$ cat src/rtl/riscv_dm_0p11_pkg.sv
// Shared types and constants for the 0.11 debug module: DMI op/resp codes,
// DMI and hart-side (ICB) register addresses, dminfo fields, packed DMI
// request/response layouts.
package riscv_dm_0p11_pkg;

  typedef enum logic [1:0] {
    DMI_OP_NOP   = 2'd0,
    DMI_OP_READ  = 2'd1,
    DMI_OP_WRITE = 2'd2,
    DMI_OP_RSVD  = 2'd3
  } dmi_op_e;

  typedef enum logic [1:0] {
    DMI_RESP_SUCCESS = 2'd0,
    DMI_RESP_FAILED  = 2'd2
  } dmi_resp_e;

  // DMI register addresses
  localparam logic [4:0] DMI_ADDR_DMCONTROL = 5'h10;
  localparam logic [4:0] DMI_ADDR_DMINFO    = 5'h11;

  // Hart-side byte addresses
  localparam logic [11:0] ICB_ADDR_HALTNOT  = 12'h100;
  localparam logic [11:0] ICB_ADDR_CLEARINT = 12'h108;
  localparam logic [11:0] ICB_ADDR_DRAM     = 12'h400;

  // dminfo fields
  localparam int DMINFO_VERSION   = 1;  // [1:0]
  localparam int DMINFO_AUTHTYPE0 = 5;  // single set bit position

  // DMI request: [40:36] addr, [35:2] data, [1:0] op
  typedef struct packed {
    logic [4:0]  addr;
    logic [33:0] data;
    logic [1:0]  op;
  } dmi_req_t;

  // DMI response: [35:2] data, [1:0] resp
  typedef struct packed {
    logic [33:0] data;
    logic [1:0]  resp;
  } dmi_resp_t;

  // dminfo word: [15:10] = ram size - 1, authenticated bit, version 1
  function automatic logic [31:0] dminfo_word(input int words);
    logic [31:0] v;
    v                   = '0;
    v[15:10]            = 6'(words - 1);
    v[DMINFO_AUTHTYPE0] = 1'b1;
    v[1:0]              = 2'(DMINFO_VERSION);
    return v;
  endfunction

endpackage

$ cat src/rtl/riscv_dm_dram.sv
// Debug RAM: DRAM_WORDS x 32 register file, one DMI port and one ICB port.
// Latency: combinational reads, writes land on the rising edge.
// Backpressure: none; both ports always accept. Same-edge writes to one word: DMI wins.
// Ports: clk, rst (async high); dmi_we/dmi_idx/dmi_wdata/dmi_rdata;
//        icb_we/icb_idx/icb_wdata/icb_rdata.
module riscv_dm_dram
  import riscv_dm_0p11_pkg::*;
#(
  parameter int DRAM_WORDS = 8,
  parameter int AW         = $clog2(DRAM_WORDS)
) (
  input  logic          clk,
  input  logic          rst,
  input  logic          dmi_we,
  input  logic [AW-1:0] dmi_idx,
  input  logic [31:0]   dmi_wdata,
  output logic [31:0]   dmi_rdata,
  input  logic          icb_we,
  input  logic [AW-1:0] icb_idx,
  input  logic [31:0]   icb_wdata,
  output logic [31:0]   icb_rdata
);

  logic [31:0] mem [DRAM_WORDS];

  // DMI write is issued after the ICB write so it takes the word on a collision.
  always_ff @(posedge clk or posedge rst) begin
    if (rst) begin
      for (int i = 0; i < DRAM_WORDS; i++) mem[i] <= '0;
    end else begin
      if (icb_we) mem[icb_idx] <= icb_wdata;
      if (dmi_we) mem[dmi_idx] <= dmi_wdata;
    end
  end

  assign dmi_rdata = mem[dmi_idx];
  assign icb_rdata = mem[icb_idx];

endmodule

$ cat src/rtl/riscv_debug_module_0p11.sv
// RISC-V 0.11 debug module for one hart: DMI register map, debug RAM, halt/irq handshake.
// Latency: one cycle from request accept to registered response on both DMI and ICB.
// Backpressure: single-entry per port; request ready = ~rsp_valid | rsp_ready.
// Ports: clk, rst (async high); dtm_req_*/dtm_resp_* DMI from the DTM;
//        i_icb_cmd_*/i_icb_rsp_* hart access; o_dbg_irq, o_ndreset, o_fullreset; test_mode.
// Config: RISCV_DM_RESET_CTRL_EN enables ndreset/fullreset state in dmcontrol[1:0].
module riscv_debug_module_0p11
  import riscv_dm_0p11_pkg::*;
#(
  parameter int DRAM_WORDS = 8
) (
  input  logic        clk,
  input  logic        rst,
  input  logic        dtm_req_valid,
  output logic        dtm_req_ready,
  input  logic [40:0] dtm_req_bits,
  output logic        dtm_resp_valid,
  input  logic        dtm_resp_ready,
  output logic [35:0] dtm_resp_bits,
  input  logic        i_icb_cmd_valid,
  output logic        i_icb_cmd_ready,
  input  logic [11:0] i_icb_cmd_addr,
  input  logic        i_icb_cmd_read,
  input  logic [31:0] i_icb_cmd_wdata,
  output logic        i_icb_rsp_valid,
  input  logic        i_icb_rsp_ready,
  output logic [31:0] i_icb_rsp_rdata,
  output logic        o_dbg_irq,
  output logic        o_ndreset,
  output logic        o_fullreset,
  input  logic        test_mode
);

  localparam int          AW       = $clog2(DRAM_WORDS);
  localparam logic [4:0]  DW_ADDR  = 5'(DRAM_WORDS);
  localparam logic [31:0] DMINFO   = dminfo_word(DRAM_WORDS);

  logic interrupt_q, haltnot_q;
  logic [1:0] dmctl_bits;

  // ---------------- DMI side ----------------
  dmi_req_t  req;
  dmi_op_e   op;
  dmi_resp_t rsp_d;
  logic      dmi_fire, dmi_wr, dmi_ram_hit;
  logic [31:0] dram_dmi_rdata, dmi_rd_lo;

  assign req           = dmi_req_t'(dtm_req_bits);
  assign op            = dmi_op_e'(req.op);
  assign dtm_req_ready = ~dtm_resp_valid | dtm_resp_ready;
  assign dmi_fire      = dtm_req_valid & dtm_req_ready;
  assign dmi_wr        = dmi_fire && (op == DMI_OP_WRITE);
  assign dmi_ram_hit   = (req.addr < DW_ADDR);

  always_comb begin
    dmi_rd_lo = '0;
    if (dmi_ram_hit)                         dmi_rd_lo = dram_dmi_rdata;
    else if (req.addr == DMI_ADDR_DMCONTROL) dmi_rd_lo = {30'b0, dmctl_bits};
    else if (req.addr == DMI_ADDR_DMINFO)    dmi_rd_lo = DMINFO;
  end

  // Response data is the pre-write view; the write lands on the same edge.
  always_comb begin
    rsp_d.data = {interrupt_q, haltnot_q, dmi_rd_lo};
    rsp_d.resp = (op == DMI_OP_RSVD) ? DMI_RESP_FAILED : DMI_RESP_SUCCESS;
  end

  always_ff @(posedge clk or posedge rst) begin
    if (rst) begin
      dtm_resp_valid <= 1'b0;
      dtm_resp_bits  <= '0;
    end else if (dmi_fire) begin
      dtm_resp_valid <= 1'b1;
      dtm_resp_bits  <= rsp_d;
    end else if (dtm_resp_ready) begin
      dtm_resp_valid <= 1'b0;
    end
  end

  // ---------------- ICB side ----------------
  logic          icb_fire, icb_wr, icb_ram_hit, icb_haltnot_set, icb_int_clr;
  logic [AW-1:0] icb_idx;
  logic [31:0]   dram_icb_rdata;

  assign i_icb_cmd_ready = ~i_icb_rsp_valid | i_icb_rsp_ready;
  assign icb_fire        = i_icb_cmd_valid & i_icb_cmd_ready;
  assign icb_wr          = icb_fire & ~i_icb_cmd_read;
  assign icb_idx         = i_icb_cmd_addr[AW+1:2];
  // RAM window is naturally aligned, so matching the upper bits is enough.
  assign icb_ram_hit     = ({i_icb_cmd_addr[11:AW+2], {(AW+2){1'b0}}} == ICB_ADDR_DRAM);
  assign icb_haltnot_set = icb_wr && (i_icb_cmd_addr[11:2] == ICB_ADDR_HALTNOT[11:2]);
  assign icb_int_clr     = icb_wr && (i_icb_cmd_addr[11:2] == ICB_ADDR_CLEARINT[11:2]);

  always_ff @(posedge clk or posedge rst) begin
    if (rst) begin
      i_icb_rsp_valid <= 1'b0;
      i_icb_rsp_rdata <= '0;
    end else if (icb_fire) begin
      i_icb_rsp_valid <= 1'b1;
      i_icb_rsp_rdata <= (i_icb_cmd_read && icb_ram_hit) ? dram_icb_rdata : 32'h0;
    end else if (i_icb_rsp_ready) begin
      i_icb_rsp_valid <= 1'b0;
    end
  end

  // ---------------- Debug RAM ----------------
  riscv_dm_dram #(.DRAM_WORDS(DRAM_WORDS), .AW(AW)) u_dram (
    .clk       (clk),
    .rst       (rst),
    .dmi_we    (dmi_wr & dmi_ram_hit),
    .dmi_idx   (req.addr[AW-1:0]),
    .dmi_wdata (req.data[31:0]),
    .dmi_rdata (dram_dmi_rdata),
    .icb_we    (icb_wr & icb_ram_hit),
    .icb_idx   (icb_idx),
    .icb_wdata (i_icb_cmd_wdata),
    .icb_rdata (dram_icb_rdata)
  );

  // ---------------- interrupt / haltnot ----------------
  // Hart-side events take precedence over DMI on the same edge.
  always_ff @(posedge clk or posedge rst) begin
    if (rst) begin
      interrupt_q <= 1'b0;
      haltnot_q   <= 1'b0;
    end else begin
      if (icb_int_clr)                 interrupt_q <= 1'b0;
      else if (dmi_wr && req.data[33]) interrupt_q <= 1'b1;

      if (icb_haltnot_set)             haltnot_q <= 1'b1;
      else if (dmi_wr && !req.data[32]) haltnot_q <= 1'b0;
    end
  end

  assign o_dbg_irq = interrupt_q;

  // ---------------- reset control ----------------
`ifdef RISCV_DM_RESET_CTRL_EN
  logic ndreset_q, fullreset_q;
  logic unused_bits;

  always_ff @(posedge clk or posedge rst) begin
    if (rst) begin
      ndreset_q   <= 1'b0;
      fullreset_q <= 1'b0;
    end else if (dmi_wr && (req.addr == DMI_ADDR_DMCONTROL)) begin
      ndreset_q   <= req.data[1];
      fullreset_q <= req.data[0];
    end
  end

  assign dmctl_bits  = {ndreset_q, fullreset_q};
  assign o_ndreset   = ndreset_q & ~test_mode;
  assign o_fullreset = fullreset_q & ~test_mode;
  assign unused_bits = ^i_icb_cmd_addr[1:0];
`else
  logic unused_bits;

  assign dmctl_bits  = 2'b00;
  assign o_ndreset   = 1'b0;
  assign o_fullreset = 1'b0;
  assign unused_bits = ^{i_icb_cmd_addr[1:0], test_mode};
`endif

endmodule

$ cat config.mk
export PLATFORM = ihp-sg13g2
export DESIGN_NAME = riscv_debug_module_0p11
export DESIGN_NICKNAME = d
export VERILOG_FILES = /design/src/rtl/riscv_dm_0p11_pkg.sv /design/src/rtl/riscv_dm_dram.sv /design/src/rtl/riscv_debug_module_0p11.sv
export SDC_FILE = /design/constraint.sdc
export NUM_CORES = 1
export LEC_CHECK = 0
export BUFFER_PORTS_ARGS = -buffer_cell sg13g2_buf_2
export CORE_MARGIN = 35
export CORE_UTILIZATION = 54
export CTS_CLUSTER_DIAMETER = 40
export DETAILED_ROUTE_END_ITERATION = 10
export GPL_TIMING_DRIVEN = 0
export PLACE_DENSITY = 0.86
export SETUP_SLACK_MARGIN = 0.02
export SYNTH_ARGS = -nofsm -noshare
export SYNTH_HDL_FRONTEND = slang
export SYNTH_SLANG_ARGS = --single-unit
$ cat constraint.sdc
create_clock -name clk -period 5.9 [get_ports clk]
set_input_delay 0 -clock clk [delete_from_list [all_inputs] [get_ports clk]]
set_output_delay 0 -clock clk [all_outputs]
set_load 0.01 [all_outputs]
# Word level (Yosys, flattened, before mapping)
# Cells that the tools add are included.
# Widths: inputs -> output; s select.
dict set report totals {
  out_inout_bits 75
  ff_bits 328
}
dict set report classes {
  muxes 27
  eq_ne 7
  n_reduce_logical 13
  n_bitwise 12
  n_lt_le_gt_ge 5
}
# operator n
set op_table {}
lappend op_table {{$bwmux 256} 2}
lappend op_table {{$mux 256} 2}
lappend op_table {{$mux 32} 8}
lappend op_table {{$bmux 32 s3} 2}
lappend op_table {{$demux 32 s3} 2}
lappend op_table {{$mux 13} 2}
lappend op_table {{$eq 10x7->1 const B} 2}
lappend op_table {{$eq 5x5->1 const B} 2}
lappend op_table {{$ge 4x4->1 const B} 2}
lappend op_table {{$logic_and 1x1->1} 8}
lappend op_table {{$lt 4x1->1 const B} 2}
lappend op_table {{$mux 1} 8}
lappend op_table {{$not 3->4} 2}
lappend op_table {{$reduce_bool 2->1} 4}
lappend op_table {{$eq 7x6->1 const B} 1}
lappend op_table {{$and 1x1->1} 5}
lappend op_table {{$lt 5x4->1 const B} 1}
lappend op_table {{$eq 2x2->1 const B} 2}
lappend op_table {{$not 1->1} 3}
lappend op_table {{$mux 2} 1}
lappend op_table {{$or 1x1->1} 2}
lappend op_table {{$logic_not 1->1} 1}

# Depth between registers and ports, before layout
# Gate-level depths: netlist (run 1).
dict set report depth {
  word_depth 9
  depth_mapped 9
  depth_no_buf 5
}

# By module
# From an unflattened synthesis (run 1), not the netlist that was laid out.
dict set report unflattened {
  hier_cells 1598
  hier_area_um2 36178.6
}
# module cells_each area_per_inst_um2 n_inst
set modules_own_cells {}
lappend modules_own_cells {riscv_dm_dram 1274 30412.5 1}
lappend modules_own_cells {riscv_debug_module_0p11 324 5766.1 1}

# Worst setup path before layout (run 1)
# OpenSTA, ideal clock, no wires.
dict set report synth_path {
  path_type {flip-flop to flip-flop}
  from {reg dtm_resp_valid}
  to {reg u_dram.mem[160] in the netlist's numbering}
  stages_incl_launch_ff 10
  t_arrival_ps 1175
  n_path_buf 4
  slack_ps 4603
  path_cell_list {dfrbpq_1 -> nand2b_2 -> buf_8 -> nand4_1 -> or3_1 -> buf_8 -> nor4_2 -> buf_8 -> buf_16 -> mux2_1}
}
dict set report synth_via {
  elab_chain_len 6
}
# item line_no
set synth_rtl {}
lappend synth_rtl {{start: declaration} riscv_debug_module_0p11.sv:17} ;# output logic dtm_resp_valid,
lappend synth_rtl {{start signal: assignment} riscv_debug_module_0p11.sv:70} ;# dtm_resp_valid <= 1'b0;
lappend synth_rtl {{start signal: assignment} riscv_debug_module_0p11.sv:73} ;# dtm_resp_valid <= 1'b1;
lappend synth_rtl {{start signal: assignment} riscv_debug_module_0p11.sv:76} ;# dtm_resp_valid <= 1'b0;
lappend synth_rtl {{$not 1->1} riscv_debug_module_0p11.sv:50} ;# assign dtm_req_ready = ~dtm_resp_valid | dtm_resp_ready;
lappend synth_rtl {{$or 1x1->1} riscv_debug_module_0p11.sv:50}
lappend synth_rtl {{net dtm_req_ready} riscv_debug_module_0p11.sv:15} ;# output logic dtm_req_ready,
lappend synth_rtl {{$and 1x1->1} riscv_debug_module_0p11.sv:51} ;# assign dmi_fire = dtm_req_valid & dtm_req_ready;
lappend synth_rtl {{$logic_and 1x1->1} riscv_debug_module_0p11.sv:52} ;# assign dmi_wr = dmi_fire && (op == DMI_OP_WRITE);
lappend synth_rtl {{$and 1x1->1} riscv_debug_module_0p11.sv:110} ;# .dmi_we (dmi_wr & dmi_ram_hit),
lappend synth_rtl {{$mux 256} riscv_dm_dram.sv:32} ;# if (dmi_we) mem[dmi_idx] <= dmi_wdata;
lappend synth_rtl {{end signal: indexed assignment} riscv_dm_dram.sv:31} ;# if (icb_we) mem[icb_idx] <= icb_wdata;
lappend synth_rtl {{end signal: indexed assignment} riscv_dm_dram.sv:32}
lappend synth_rtl {{end: declaration} riscv_dm_dram.sv:24} ;# logic [31:0] mem [DRAM_WORDS];
# The timed path passes the listed nets, and every way through them passes these cells.
# A chain may end at the register's enable or synchronous reset.

# Final worst setup path (run 1)
dict set report layout_path {
  from {reg dtm_resp_valid}
  to {reg u_dram.mem[189] in the netlist's numbering}
}
dict set report layout_via {
  elab_chain_len 6
}
# item line_no
set layout_rtl {}
lappend layout_rtl {{$not 1->1} riscv_debug_module_0p11.sv:50}
lappend layout_rtl {{$or 1x1->1} riscv_debug_module_0p11.sv:50}
lappend layout_rtl {{$and 1x1->1} riscv_debug_module_0p11.sv:51}
lappend layout_rtl {{$logic_and 1x1->1} riscv_debug_module_0p11.sv:52}
lappend layout_rtl {{$and 1x1->1} riscv_debug_module_0p11.sv:110}
lappend layout_rtl {{$mux 256} riscv_dm_dram.sv:32}
# Every way passes these cells.

==> results of run 1 <==
[sequential cells by signal (all words and copies together) (netlist names)]
signal           flops
dtm_resp_bits       35
dtm_resp_valid       1
haltnot_q            1
i_icb_rsp_rdata     32
i_icb_rsp_valid      1
o_dbg_irq            1
u_dram.mem         256
[cells by family (layout without fill, tap and decap cells)]
group,after synthesis,count (layout),synth area share (%)
buffers and inverters,231,706,7.67
and+or+nand+nor,184,184,5.96
other,1,3,0.0218
muxes,514,514,28.0
AOI/OAI and AO/OA,328,328,10.3
DFF,327,327,48.1
[layer usage]
layer	up-vias	global-route usage (%)	wire, um
Metal1	7104	-	-
Metal2	7988	29.5	43800
Metal3	1834	21.5	47300
Metal4	269	4.26	17400
Metal5	-	1.16	3790
[cell type report]
class | instances | area (sq um) | share of cell area (%)
tie | 3 | 21.8 | 0.0528
inverter | 9 | 49.0 | 0.119
multi-input combinational | 1026 | 14800 | 35.8
clock inverter | 28 | 214 | 0.520
timing repair buffer | 351 | 3550 | 8.61
buffer | 222 | 2510 | 6.09
clock buffer | 96 | 4090 | 9.93
sequential | 327 | 16000 | 38.9
[tightest hold or removal path, stage by stage]
cell and delay [ns]:
buf_1 0.13, mux2_1 0.15, mux2_1 0.11
[synth_stat cells (all sizes together)]
| cell type | n |
|---|---|
| nand3 | 9 |
| mux2 | 514 |
| nor2b | 11 |
| o21ai | 66 |
| or3 | 2 |
| dfrbpq | 327 |
| tielo | 1 |
| nor2 | 3 |
| a21oi | 6 |
| or2 | 1 |
| and4 | 64 |
| and2 | 8 |
| nand2 | 66 |
| nor3 | 7 |
| a22oi | 256 |
| nand4 | 1 |
| nor4 | 4 |
| inv | 9 |
| nand2b | 4 |
| and3 | 4 |
| buf | 222 |
[cells in the final DEF, fill, tap and decap left out, types with 5 or more instances in the layout]
| cell | instances |
|---|---|
| buf_4 | 39 |
| a21oi_1 | 6 |
| dlygate4sd3_1 | 92 |
| buf_8 | 38 |
| a22oi_1 | 256 |
| mux2_1 | 514 |
| nor3_1 | 7 |
| inv_4 | 8 |
| nand2_1 | 66 |
| and4_1 | 64 |
| nor2b_1 | 5 |
| and2_1 | 8 |
| inv_2 | 10 |
| buf_1 | 281 |
| o21ai_1 | 66 |
| nor2b_2 | 6 |
| dfrbpq_1 | 327 |
| inv_1 | 19 |
| nand3_1 | 9 |
| buf_16 | 87 |
| buf_2 | 132 |
[stage by stage]
| stage | std cells | cell area (sq um) |
|---|---|---|
| after floorplan | 1587 | 33400 |
| after global placement | 1678 | 34200 |
| after detailed placement | 1846 | 35400 |
| after CTS | 2062 | 41200 |
| after global routing | 2062 | 41200 |
| final | 2062 | 41200 |
[final timing paths]
kind | start | endpoint | slack [ns] | cells after the start
setup / recovery | dtm_resp_valid | u_dram.mem[189] | 3.24 | 12
hold / removal | i_icb_cmd_wdata[30] | u_dram.mem[94] | 0.03 | 3
setup reg to reg | dtm_resp_valid | u_dram.mem[189] | 3.24 | 12
hold reg to reg | i_icb_rsp_rdata[21] | i_icb_rsp_rdata[21] | 0.28 | 2
max in group asynchronous | rst | dtm_resp_bits[3] | 4.84 | 7
min in group asynchronous | rst | u_dram.mem[72] | 0.25 | 4
[power by group]
group | total, mW | internal, mW | switching (mW)
Sequential | 3.26 | 3.18 | 0.0779
Clock | 3.16 | 2.24 | 0.916
Combinational | 0.445 | 0.207 | 0.238
==> metrics.md, run 1 <==
| Metric | Value |
|---|---|
| Hold Path Class | `primary input to register` |
| Num CTS Buffers | `81` |
| Fmax | `0.375 GHz` |
| Setup Viol. Count Final | `0` |
| FF+latch count, synth | `327` |
| Final hold vios | `0` |
| Tcrit/Tclk final | `45.2%` |
| Die span in y | `318 um` |
| Initial antenna violation count | `0` |
| CP startpoint kind | `register` |
| Fraction of layout cells with a size suffix above 1 | `15.8%` |
| Top delay family on crit path | `buffers and inverters` |
| CP Data Arrival Time | `2.94 ns` |
| Clk buf depth | `3` |
| Routed WL | `112000 um` |
| Dominant cell type by area after synthesis | `dfrbpq_1` |
| Top Ports | `168` |
| Crit-path most repeated cell | `buf_8` |
| Power, Total | `6.86 mW` |
| WL per Instance | `54.5 um` |
| Synth area leaders | `dfrbpq_1, mux2_1, a22oi_1` |
| Synthesized area per cell | `21.0 sq um` |
| Status | `finished, violations left` |
| # Taps | `0` |
| Nets@finish | `2114` |
| First-pass GRT wire length | `154000 um` |
| Cts hold-fix bufs | `92` |
| Crit-path max cell delay | `0.42 ns` |
| Failing checks | `max-fanout violations` |
| CTS tree | `built` |
| Max_cap viols | `0` |
| GRT Total Usage | `13.9%` |
| Max rail drop VDD | `0.00359 V` |
| P per Cell Area | `166 nW/um^2` |
| CTS resizes | `0` |
| Setup TNS | `0 ns` |
| Worst Max-Slew Pin Slew | `0.677 ns` |
| Crit Path Class | `register to register` |
| Req. time, crit path | `6.18 ns` |
| Pins Over Slew Limit | `0` |
| Warnings, synthesis | `1` |
| Crit path buf inv count | `7` |
| Total die area | `101000 sq um` |
| Final core occ | `68.6%` |
| Layout area overhead | `23.6%` |
| Setup WS pre-CTS | `4.03 ns` |
| Vias in the first global route | `16.6k` |
| Clk_skew | `0.00707 ns` |
| Via count | `17.2k` |
| Diode count | `0` |
| Antenna Nets Post-Route | `0` |
| Clk sinks | `327` |
| # rows | `64` |
| GR Overflow Total | `0` |
| Unrepaired setup endpoints after global routing | `no` |
| Drt first-iter violations | `2378` |
| Post-synth top area share | `48.1%` |
| Sum of net half-perimeters after detailed placement | `81700 um` |
| RePlAce Congestion | `0.557` |
| Post-Syn Area | `33300 sq um` |
| DRT Pass-1 Iters | `5` |
| Die Width | `318 um` |
| Cell variety after synth | `29` |
| Syn Inst Count | `1585` |
| Sequential area share after synthesis | `48.1%` |
| CP endpoint kind | `register` |
| Clk Latency, worst-skew pair | `0.40 ns` |
| Initial core utilization | `55.5%` |
| Worst-path fanout max | `8` |
| Leakage power | `1600 nW` |
| Final Critical Period | `2.67 ns` |
| IO buf count | `91` |
| Final worst setup slack | `3.24 ns` |
| Slowest CP cell | `dlygate4sd3_1` |
| Hold_ws | `0.0296 ns` |
| CORE AREA | `60000 sq um` |
| H-tree lvl count | `4` |
| Root Buffer | `buf_8` |
| Largest net degree at the start of global routing | `17` |
| Clock Pin Slew Worst Setup and Hold Paths | `0.02 ns` |
| Setup bufs post-CTS | `0` |
| DRC | `0` |
| Max-fanout violation count | `1` |
| Fill count | `2362` |
| Via density | `8.34` |
| Rel. slew slack | `73.0%` |
| Critical path, cell by cell | `nand2b_2 -> buf_8 -> nand4_1 -> or3_1 -> buf_8 -> nor4_2 -> dlygate4sd3_1 -> buf_8 -> buf_16 -> buf_1 -> mux2_1 -> dlygate4sd3_1` |
Power figures use the tool's default switching activity.
==> run 2, diff against run 1 <==
- clock period: 5.9 -> 2.3 ns (I/O delays scaled with it)
==> metrics.md, run 2 (synthesis results as in run 1) <==
| Metric | Value |
|---|---|
| Worst Hold Endpoint | `u_dram.mem[242]` |
| Max-fanout violation count | `1 (unchanged)` |
| Top routing layer in use | `Metal5` |
| Largest net degree at the start of global routing | `17 (unchanged)` |
| Fraction of layout cells with a size suffix above 1 | `16.9% (+1.1 points)` |
| Crit Path Class | `register to register` |
| Regs by FF count | `u_dram.mem x256, dtm_resp_bits x35, i_icb_rsp_rdata x32` |
| DRT Pass-1 Iters | `6 (+1)` |
| Pins Over Slew Limit | `0 (unchanged)` |
| Metal3 wire length | `47900 um (+1.3%)` |
| # Taps | `0 (unchanged)` |
| Wl on Metal2 | `44500 um (+1.8%)` |
| Final Critical Period | `2.25 ns (-0.414 ns)` |
| Setup Viol. Count Final | `0 (unchanged)` |
| Max rail drop VDD | `0.00706 V (+97%)` |
| Worst-path fanout max | `8 (unchanged)` |
| Clk sinks | `327 (unchanged)` |
| Req. time, crit path | `2.59 ns (-3.59 ns)` |
| Sum of net half-perimeters after detailed placement | `81500 um (-0.25%)` |
| IO buf count | `91 (unchanged)` |
| GRT Total Usage | `14.2% (+0.30 points)` |
| Nets@finish | `2110 (-0.19%)` |
| Initial core utilization | `55.5% (unchanged)` |
| CP startpoint kind | `register` |
| Rel. slew slack | `79.1% (+6.1 points)` |
| Fmax | `0.444 GHz (+18%)` |
| Status | `finished, violations left` |
| Leakage power | `1570 nW (-1.8%)` |
| Worst R2R Start | `i_icb_rsp_valid` |
| Die span in y | `318 um (unchanged)` |
| Max_cap viols | `0 (unchanged)` |
| Clk_skew | `0.00849 ns (+0.00142 ns)` |
| Hold Path Depth | `3 (unchanged)` |
| Failing checks | `max-fanout violations` |
| Via density | `8.44 (+1.2%)` |
| # rows | `64 (unchanged)` |
| Most common cell after layout, fill and taps aside | `mux2_1` |
| Num CTS Buffers | `83 (+2.5%)` |
| Max reg flops | `256 (unchanged)` |
| Metal4 wire length | `18300 um (+4.8%)` |
| WL per Instance | `55.2 um (+1.3%)` |
| Final hold vios | `0 (unchanged)` |
| Routed WL | `114000 um (+1.9%)` |
| Hold Path Class | `primary input to register` |
| Clock Pin Slew Worst Setup and Hold Paths | `0.02 ns (about the same)` |
| Clk buf depth | `3 (unchanged)` |
| Final core occ | `69.6% (+0.99 points)` |
| R2R depth | `11 (-1)` |
| Clk Latency, worst-skew pair | `0.40 ns (about the same)` |
| Total die area | `101000 sq um (unchanged)` |
| CP Data Arrival Time | `2.54 ns (-0.40 ns)` |
| Beginning of the worst hold path | `i_icb_cmd_wdata[18]` |
| DRC | `0 (unchanged)` |
| GR Overflow Total | `0 (unchanged)` |
| Tcrit/Tclk final | `97.9% (+53 points)` |
| Die Width | `318 um (unchanged)` |
| Hold_ws | `0.0216 ns (-0.00799 ns)` |
| First-pass GRT wire length | `158000 um (+2.1%)` |
| Drt first-iter violations | `2246 (-5.6%)` |
| Antenna Nets Post-Route | `0 (unchanged)` |
| Unrepaired setup endpoints after global routing | `no` |
| P per Cell Area | `445 nW/um^2 (+170%)` |
| Non-filler cells, final | `2075 (+0.63%)` |
| Net Sw Frac | `18.2% (+0.21 points)` |
| Sw power | `3.38 mW (+170%)` |
| CTS tree | `built` |
| Top reg by flops | `u_dram.mem` |
| H-tree lvl count | `4 (unchanged)` |
| Internal | `15.2 mW (+170%)` |
| Vias in the first global route | `16.9k (+2.0%)` |
| RePlAce Congestion | `0.568 (+1.9%)` |
| Diode count | `0 (unchanged)` |
| Via count | `17.5k (+1.9%)` |
| Worst Max-Slew Pin Slew | `0.524 ns (-0.153 ns)` |
| CORE AREA | `60000 sq um (unchanged)` |
| Clock network fraction of design power | `48.9% (+2.9 points)` |
| Most frequent cells in the layout | `mux2_1, dfrbpq_1, buf_1` |
| Capture point of the worst reg-to-reg path | `u_dram.mem[153]` |
| Reg-to-reg slack, setup | `0.05 ns (-3.19 ns)` |
| Layout area overhead | `25.4%` |
| Root Buffer | `buf_8` |
| Fill count | `2366 (+0.17%)` |
| Placed Cells | `1842 (-0.22%)` |
| Sequential Power Share | `45.0% (-2.5 points)` |
| Top Ports | `168 (unchanged)` |
| Share of total power in combinational logic | `6.2% (-0.3 points)` |
| Initial antenna violation count | `0 (unchanged)` |
| CP endpoint kind | `register` |
## run 2: worst max-delay path, stage by stage (launching register included)
cell and delay (ns):
dfrbpq_1 0.19, nand2b_1 0.12, and3_1 0.12, buf_2 0.11
buf_1 0.16, nand3_1 0.07, buf_2 0.13, buf_4 0.14
buf_1 0.35, mux2_1 0.25, mux2_1 0.11, dlygate4sd3_1 0.38
## run 2: area by class of cell
class                   instances  area (sq um)  area share, %
tie cells                       3          21.8         0.0521
repair buffers                345          3510           8.39
inverters                       9          54.4          0.130
multi-input cells            1026         14800           35.3
clock inverters                37           279          0.669
clock buffers                 106          4660           11.1
plain buffers                 222          2510           6.00
flip-flops and latches        327         16000           38.3
## run 2: stage by stage
stage / power [mW] / setup WS, ns / cell area [sq um] / TNS (ns)
6_report: 18.6 / 0.0488 / 41800 / 0
5_1_grt: 18.8 / 0.0238 / 41800 / 0
4_1_cts: 18.5 / 0.0414 / 41800 / 0
3_5_place_dp: 9.36 / 0.371 / 35400 / 0
3_3_place_gp: 9.28 / -0.0117 / 34200 / -0.212
2_1_floorplan: 8.97 / 0.670 / 33400 / 0
## run 2: how the worst max path moves through the flow
| stage | startpoint | end | slack, ns | cells after the start |
|---|---|---|---|---|
| finish | i_icb_rsp_valid | u_dram.mem[153] | 0.05 | 11 |
| global route | i_icb_rsp_valid | u_dram.mem[153] | 0.02 | 11 |
| CTS | dtm_resp_valid | u_dram.mem[241] | 0.04 | 11 |
| detailed placement | dtm_resp_valid | u_dram.mem[190] | 0.37 | 10 |
| global placement | rst | i_icb_rsp_rdata[21] | -0.01 | 2 |
| floorplan | rst | dtm_resp_bits[10] | 0.67 | 1 |
## run 2: repair_timing
action / 4_1_cts / 5_1_grt
setup endpoints to repair: 0 / 11
hold buffers: 90 / 0
setup buffers: 0 / 0
hold endpoints to repair: 266 / 0
gates resized for setup: 0 / 11
## run 2: power groups by stage
stage               combinational, mW  clock (mW)  sequential, mW
global placement                0.873           0            8.41
global route                     1.19        9.27            8.37
finish                           1.15        9.09            8.36
CTS                              1.10        9.02            8.35
detailed placement              0.971           0            8.39
floorplan                       0.631           0            8.34
## run 2: routing by layer
| layer | GRT usage [%] | up-vias |
|---|---|---|
| Metal1 | - | 7097 |
| Metal2 | 30.0 | 8227 |
| Metal3 | 21.8 | 1886 |
| Metal4 | 5.04 | 309 |
| Metal5 | 1.04 | - |
==> run 3, diff against run 2 <==
- CORE_MARGIN: 35 -> not set
==> metrics.md, run 3 (synthesis results as in run 1) <==
| Metric | Value |
|---|---|
| Die span in y | `283 um (-11%)` |
| Top Ports | `168 (unchanged)` |
| Initial antenna violation count | `0 (unchanged)` |
| Failing checks | `max-fanout violations` |
| Internal | `14.3 mW (-5.8%)` |
| DRC | `0 (unchanged)` |
| Setup WS pre-CTS | `0.397 ns (+0.0263 ns)` |
| DRT Pass-1 Iters | `8 (+2)` |
| Tcrit/Tclk final | `97.1% (-0.77 points)` |
| CTS tree | `built` |
| Clock network fraction of design power | `45.8% (-3.1 points)` |
| Total die area | `80300 sq um (-21%)` |
| Via count | `17.3k (-1.3%)` |
| Rel. slew slack | `77.2% (-1.9 points)` |
| Nets@finish | `2102 (-0.38%)` |
| Max-fanout violation count | `1 (unchanged)` |
| Die Width | `283 um (-11%)` |
| Non-filler cells, final | `2047 (-1.3%)` |
| Initial core utilization | `54.7% (-0.85 points)` |
| Clk_skew | `0.00719 ns (-0.00130 ns)` |
| Sw power | `3.15 mW (-6.9%)` |
| Regs by FF count | `u_dram.mem x256, dtm_resp_bits x35, i_icb_rsp_rdata x32` |
| Vias in the first global route | `16.5k (-2.6%)` |
| Num CTS Buffers | `79 (-4.8%)` |
| GRT Total Usage | `17.4% (+3.3 points)` |
| CP endpoint kind | `register` |
| H-tree lvl count | `4 (unchanged)` |
| Max_cap viols | `0 (unchanged)` |
| Share of total power in combinational logic | `6.4% (+0.2 points)` |
| Clock Pin Slew Worst Setup and Hold Paths | `0.02 ns (about the same)` |
| Pins Over Slew Limit | `0 (unchanged)` |
| Clk Latency, worst-skew pair | `0.40 ns (about the same)` |
| Hold Path Class | `primary input to register` |
| Final hold vios | `0 (unchanged)` |
| Top reg by flops | `u_dram.mem` |
| CP Data Arrival Time | `2.51 ns (-0.03 ns)` |
| GR Overflow Total | `0 (unchanged)` |
| CP startpoint kind | `register` |
| Dpl cell area | `35400 sq um (+0.10%)` |
| CORE AREA | `61000 sq um (+1.6%)` |
| Fraction of layout cells with a size suffix above 1 | `15.9% (-0.99 points)` |
| Metal3 GRT Util | `26.8% (+5.1 points)` |
| Leakage power | `1660 nW (+5.8%)` |
| RePlAce Congestion | `0.538 (-5.3%)` |
| Final Critical Period | `2.23 ns (-0.0178 ns)` |
| Post-route cell area | `41000 sq um (-2.0%)` |
| Antenna Nets Post-Route | `0 (unchanged)` |
| Unrepaired setup endpoints after global routing | `yes` |
| Routed WL | `110000 um (-4.0%)` |
| Placed Cells | `1847 (+0.27%)` |
| Worst-path fanout max | `8 (unchanged)` |
| P per Cell Area | `427 nW/um^2 (-4.1%)` |
| Largest net degree at the start of global routing | `17 (unchanged)` |
| # Taps | `0 (unchanged)` |
| Net Sw Frac | `18.0% (-0.18 points)` |
| Final worst setup slack | `0.0666 ns (+0.0178 ns)` |
| Layer carrying the most global-route usage | `Metal2` |
| Crit Path Class | `register to register` |
| Worst Max-Slew Pin Slew | `0.572 ns (+0.0475 ns)` |
| Sequential Power Share | `47.8% (+2.8 points)` |
| Metal4 Use GR | `5.43% (+0.38 points)` |
| WL per Instance | `53.6 um (-2.7%)` |
| Clk buf depth | `3 (unchanged)` |
| Via density | `8.45 (about the same)` |
| Max reg flops | `256 (unchanged)` |
| First-pass GRT wire length | `152000 um (-3.4%)` |
| Sum of net half-perimeters after detailed placement | `78300 um (-3.9%)` |
| Drt first-iter violations | `1896 (-16%)` |
| Diode count | `0 (unchanged)` |
| Clk sinks | `327 (unchanged)` |
| Req. time, crit path | `2.58 ns (about the same)` |
| Most common cell after layout, fill and taps aside | `mux2_1` |
| Root Buffer | `buf_8` |
| Fmax | `0.448 GHz (+0.80%)` |
| Metal2 Usage GRT | `37.8% (+7.8 points)` |
| Max rail drop VDD | `0.00581 V (-18%)` |
| Status | `finished, violations left` |
| # rows | `65 (+1.6%)` |
| Layout area overhead | `22.9%` |
| Most frequent cells in the layout | `mux2_1, dfrbpq_1, buf_1` |
| Setup Viol. Count Final | `0 (unchanged)` |
| IO buf count | `91 (unchanged)` |
## run 3: cell count changes in the layout (fill, tap and decap cells not counted)
cell | previous run | this run
buf_2 | 143 | 137
inv_1 | 24 | 20
buf_1 | 266 | 278
buf_4 | 39 | 40
dlygate4sd3_1 | 90 | 79
inv_4 | 12 | 6
inv_2 | 10 | 9
buf_16 | 102 | 88
buf_8 | 33 | 34
## run 3: routing by layer
metal	vias to the layer above	routed length (um)
Metal3	1789	46600
Metal4	281	17100
Metal2	8141	42900
Metal5	-	3170
Metal1	7085	-
## run 3: metrics by stage
| step | setup TNS (ns) | util, % | power (mW) | hold WS [ns] |
|---|---|---|---|---|
| after global placement | -0.383 | 56.1 | 9.27 | 0.174 |
| after floorplan | 0 | - | 8.97 | 0.0960 |
| after global routing | 0 | 67.2 | 17.7 | 0.0148 |
| after CTS | 0 | 67.1 | 17.3 | 0.00145 |
| final | 0 | 67.2 | 17.5 | 0.0272 |
| after detailed placement | 0 | 58.1 | 9.36 | 0.187 |
## run 3: final timing paths
path                            cells past startpoint  slack, ns                 to          startpoint
worst max-delay path                               11       0.07    u_dram.mem[129]     i_icb_rsp_valid
worst min-delay path                                3       0.03    u_dram.mem[105]  i_icb_cmd_wdata[9]
worst max register to register                     11       0.07    u_dram.mem[129]     i_icb_rsp_valid
worst min register to register                      2       0.28  dtm_resp_bits[23]   dtm_resp_bits[23]
max in group asynchronous                           8       1.16     u_dram.mem[24]                 rst
min in group asynchronous                           4       0.15      u_dram.mem[8]                 rst
## run 3: power groups by stage
stage          Clock, mW  Combinational, mW  Sequential, mW
2_1_floorplan          0              0.631            8.34
6_report            8.00               1.12            8.36
3_5_place_dp           0              0.972            8.39
3_3_place_gp           0              0.870            8.40
4_1_cts             7.92               1.08            8.34
5_1_grt             8.17               1.17            8.37
## run 3: layout make-up
| cell class | count | area [sq um] |
|---|---|---|
| buffer | 222 | 2510 |
| tie | 3 | 21.8 |
| sequential | 327 | 16000 |
| multi-input combinational | 1026 | 14800 |
| clock buffer | 93 | 4040 |
| timing repair buffer | 341 | 3370 |
| fill | 2502 | 20000 |
| inverter | 9 | 54.4 |
| clock inverter | 26 | 185 |
## run 3: what timing repair did
item	4_1_cts	5_1_grt
hold endpoints to repair	266	0
gates resized for setup	0	5
setup buffers	0	2
endpoints found under the setup margin	0	11
hold buffers	79	0
## run 3: critical path, cell delays in order (launching register included)
cell	delay, ns
dfrbpq_1	0.18
nand2b_1	0.12
and3_1	0.13
buf_2	0.09
buf_1	0.17
nand3_1	0.07
buf_2	0.13
buf_4	0.15
buf_1	0.31
mux2_1	0.24
mux2_1	0.13
dlygate4sd3_1	0.39
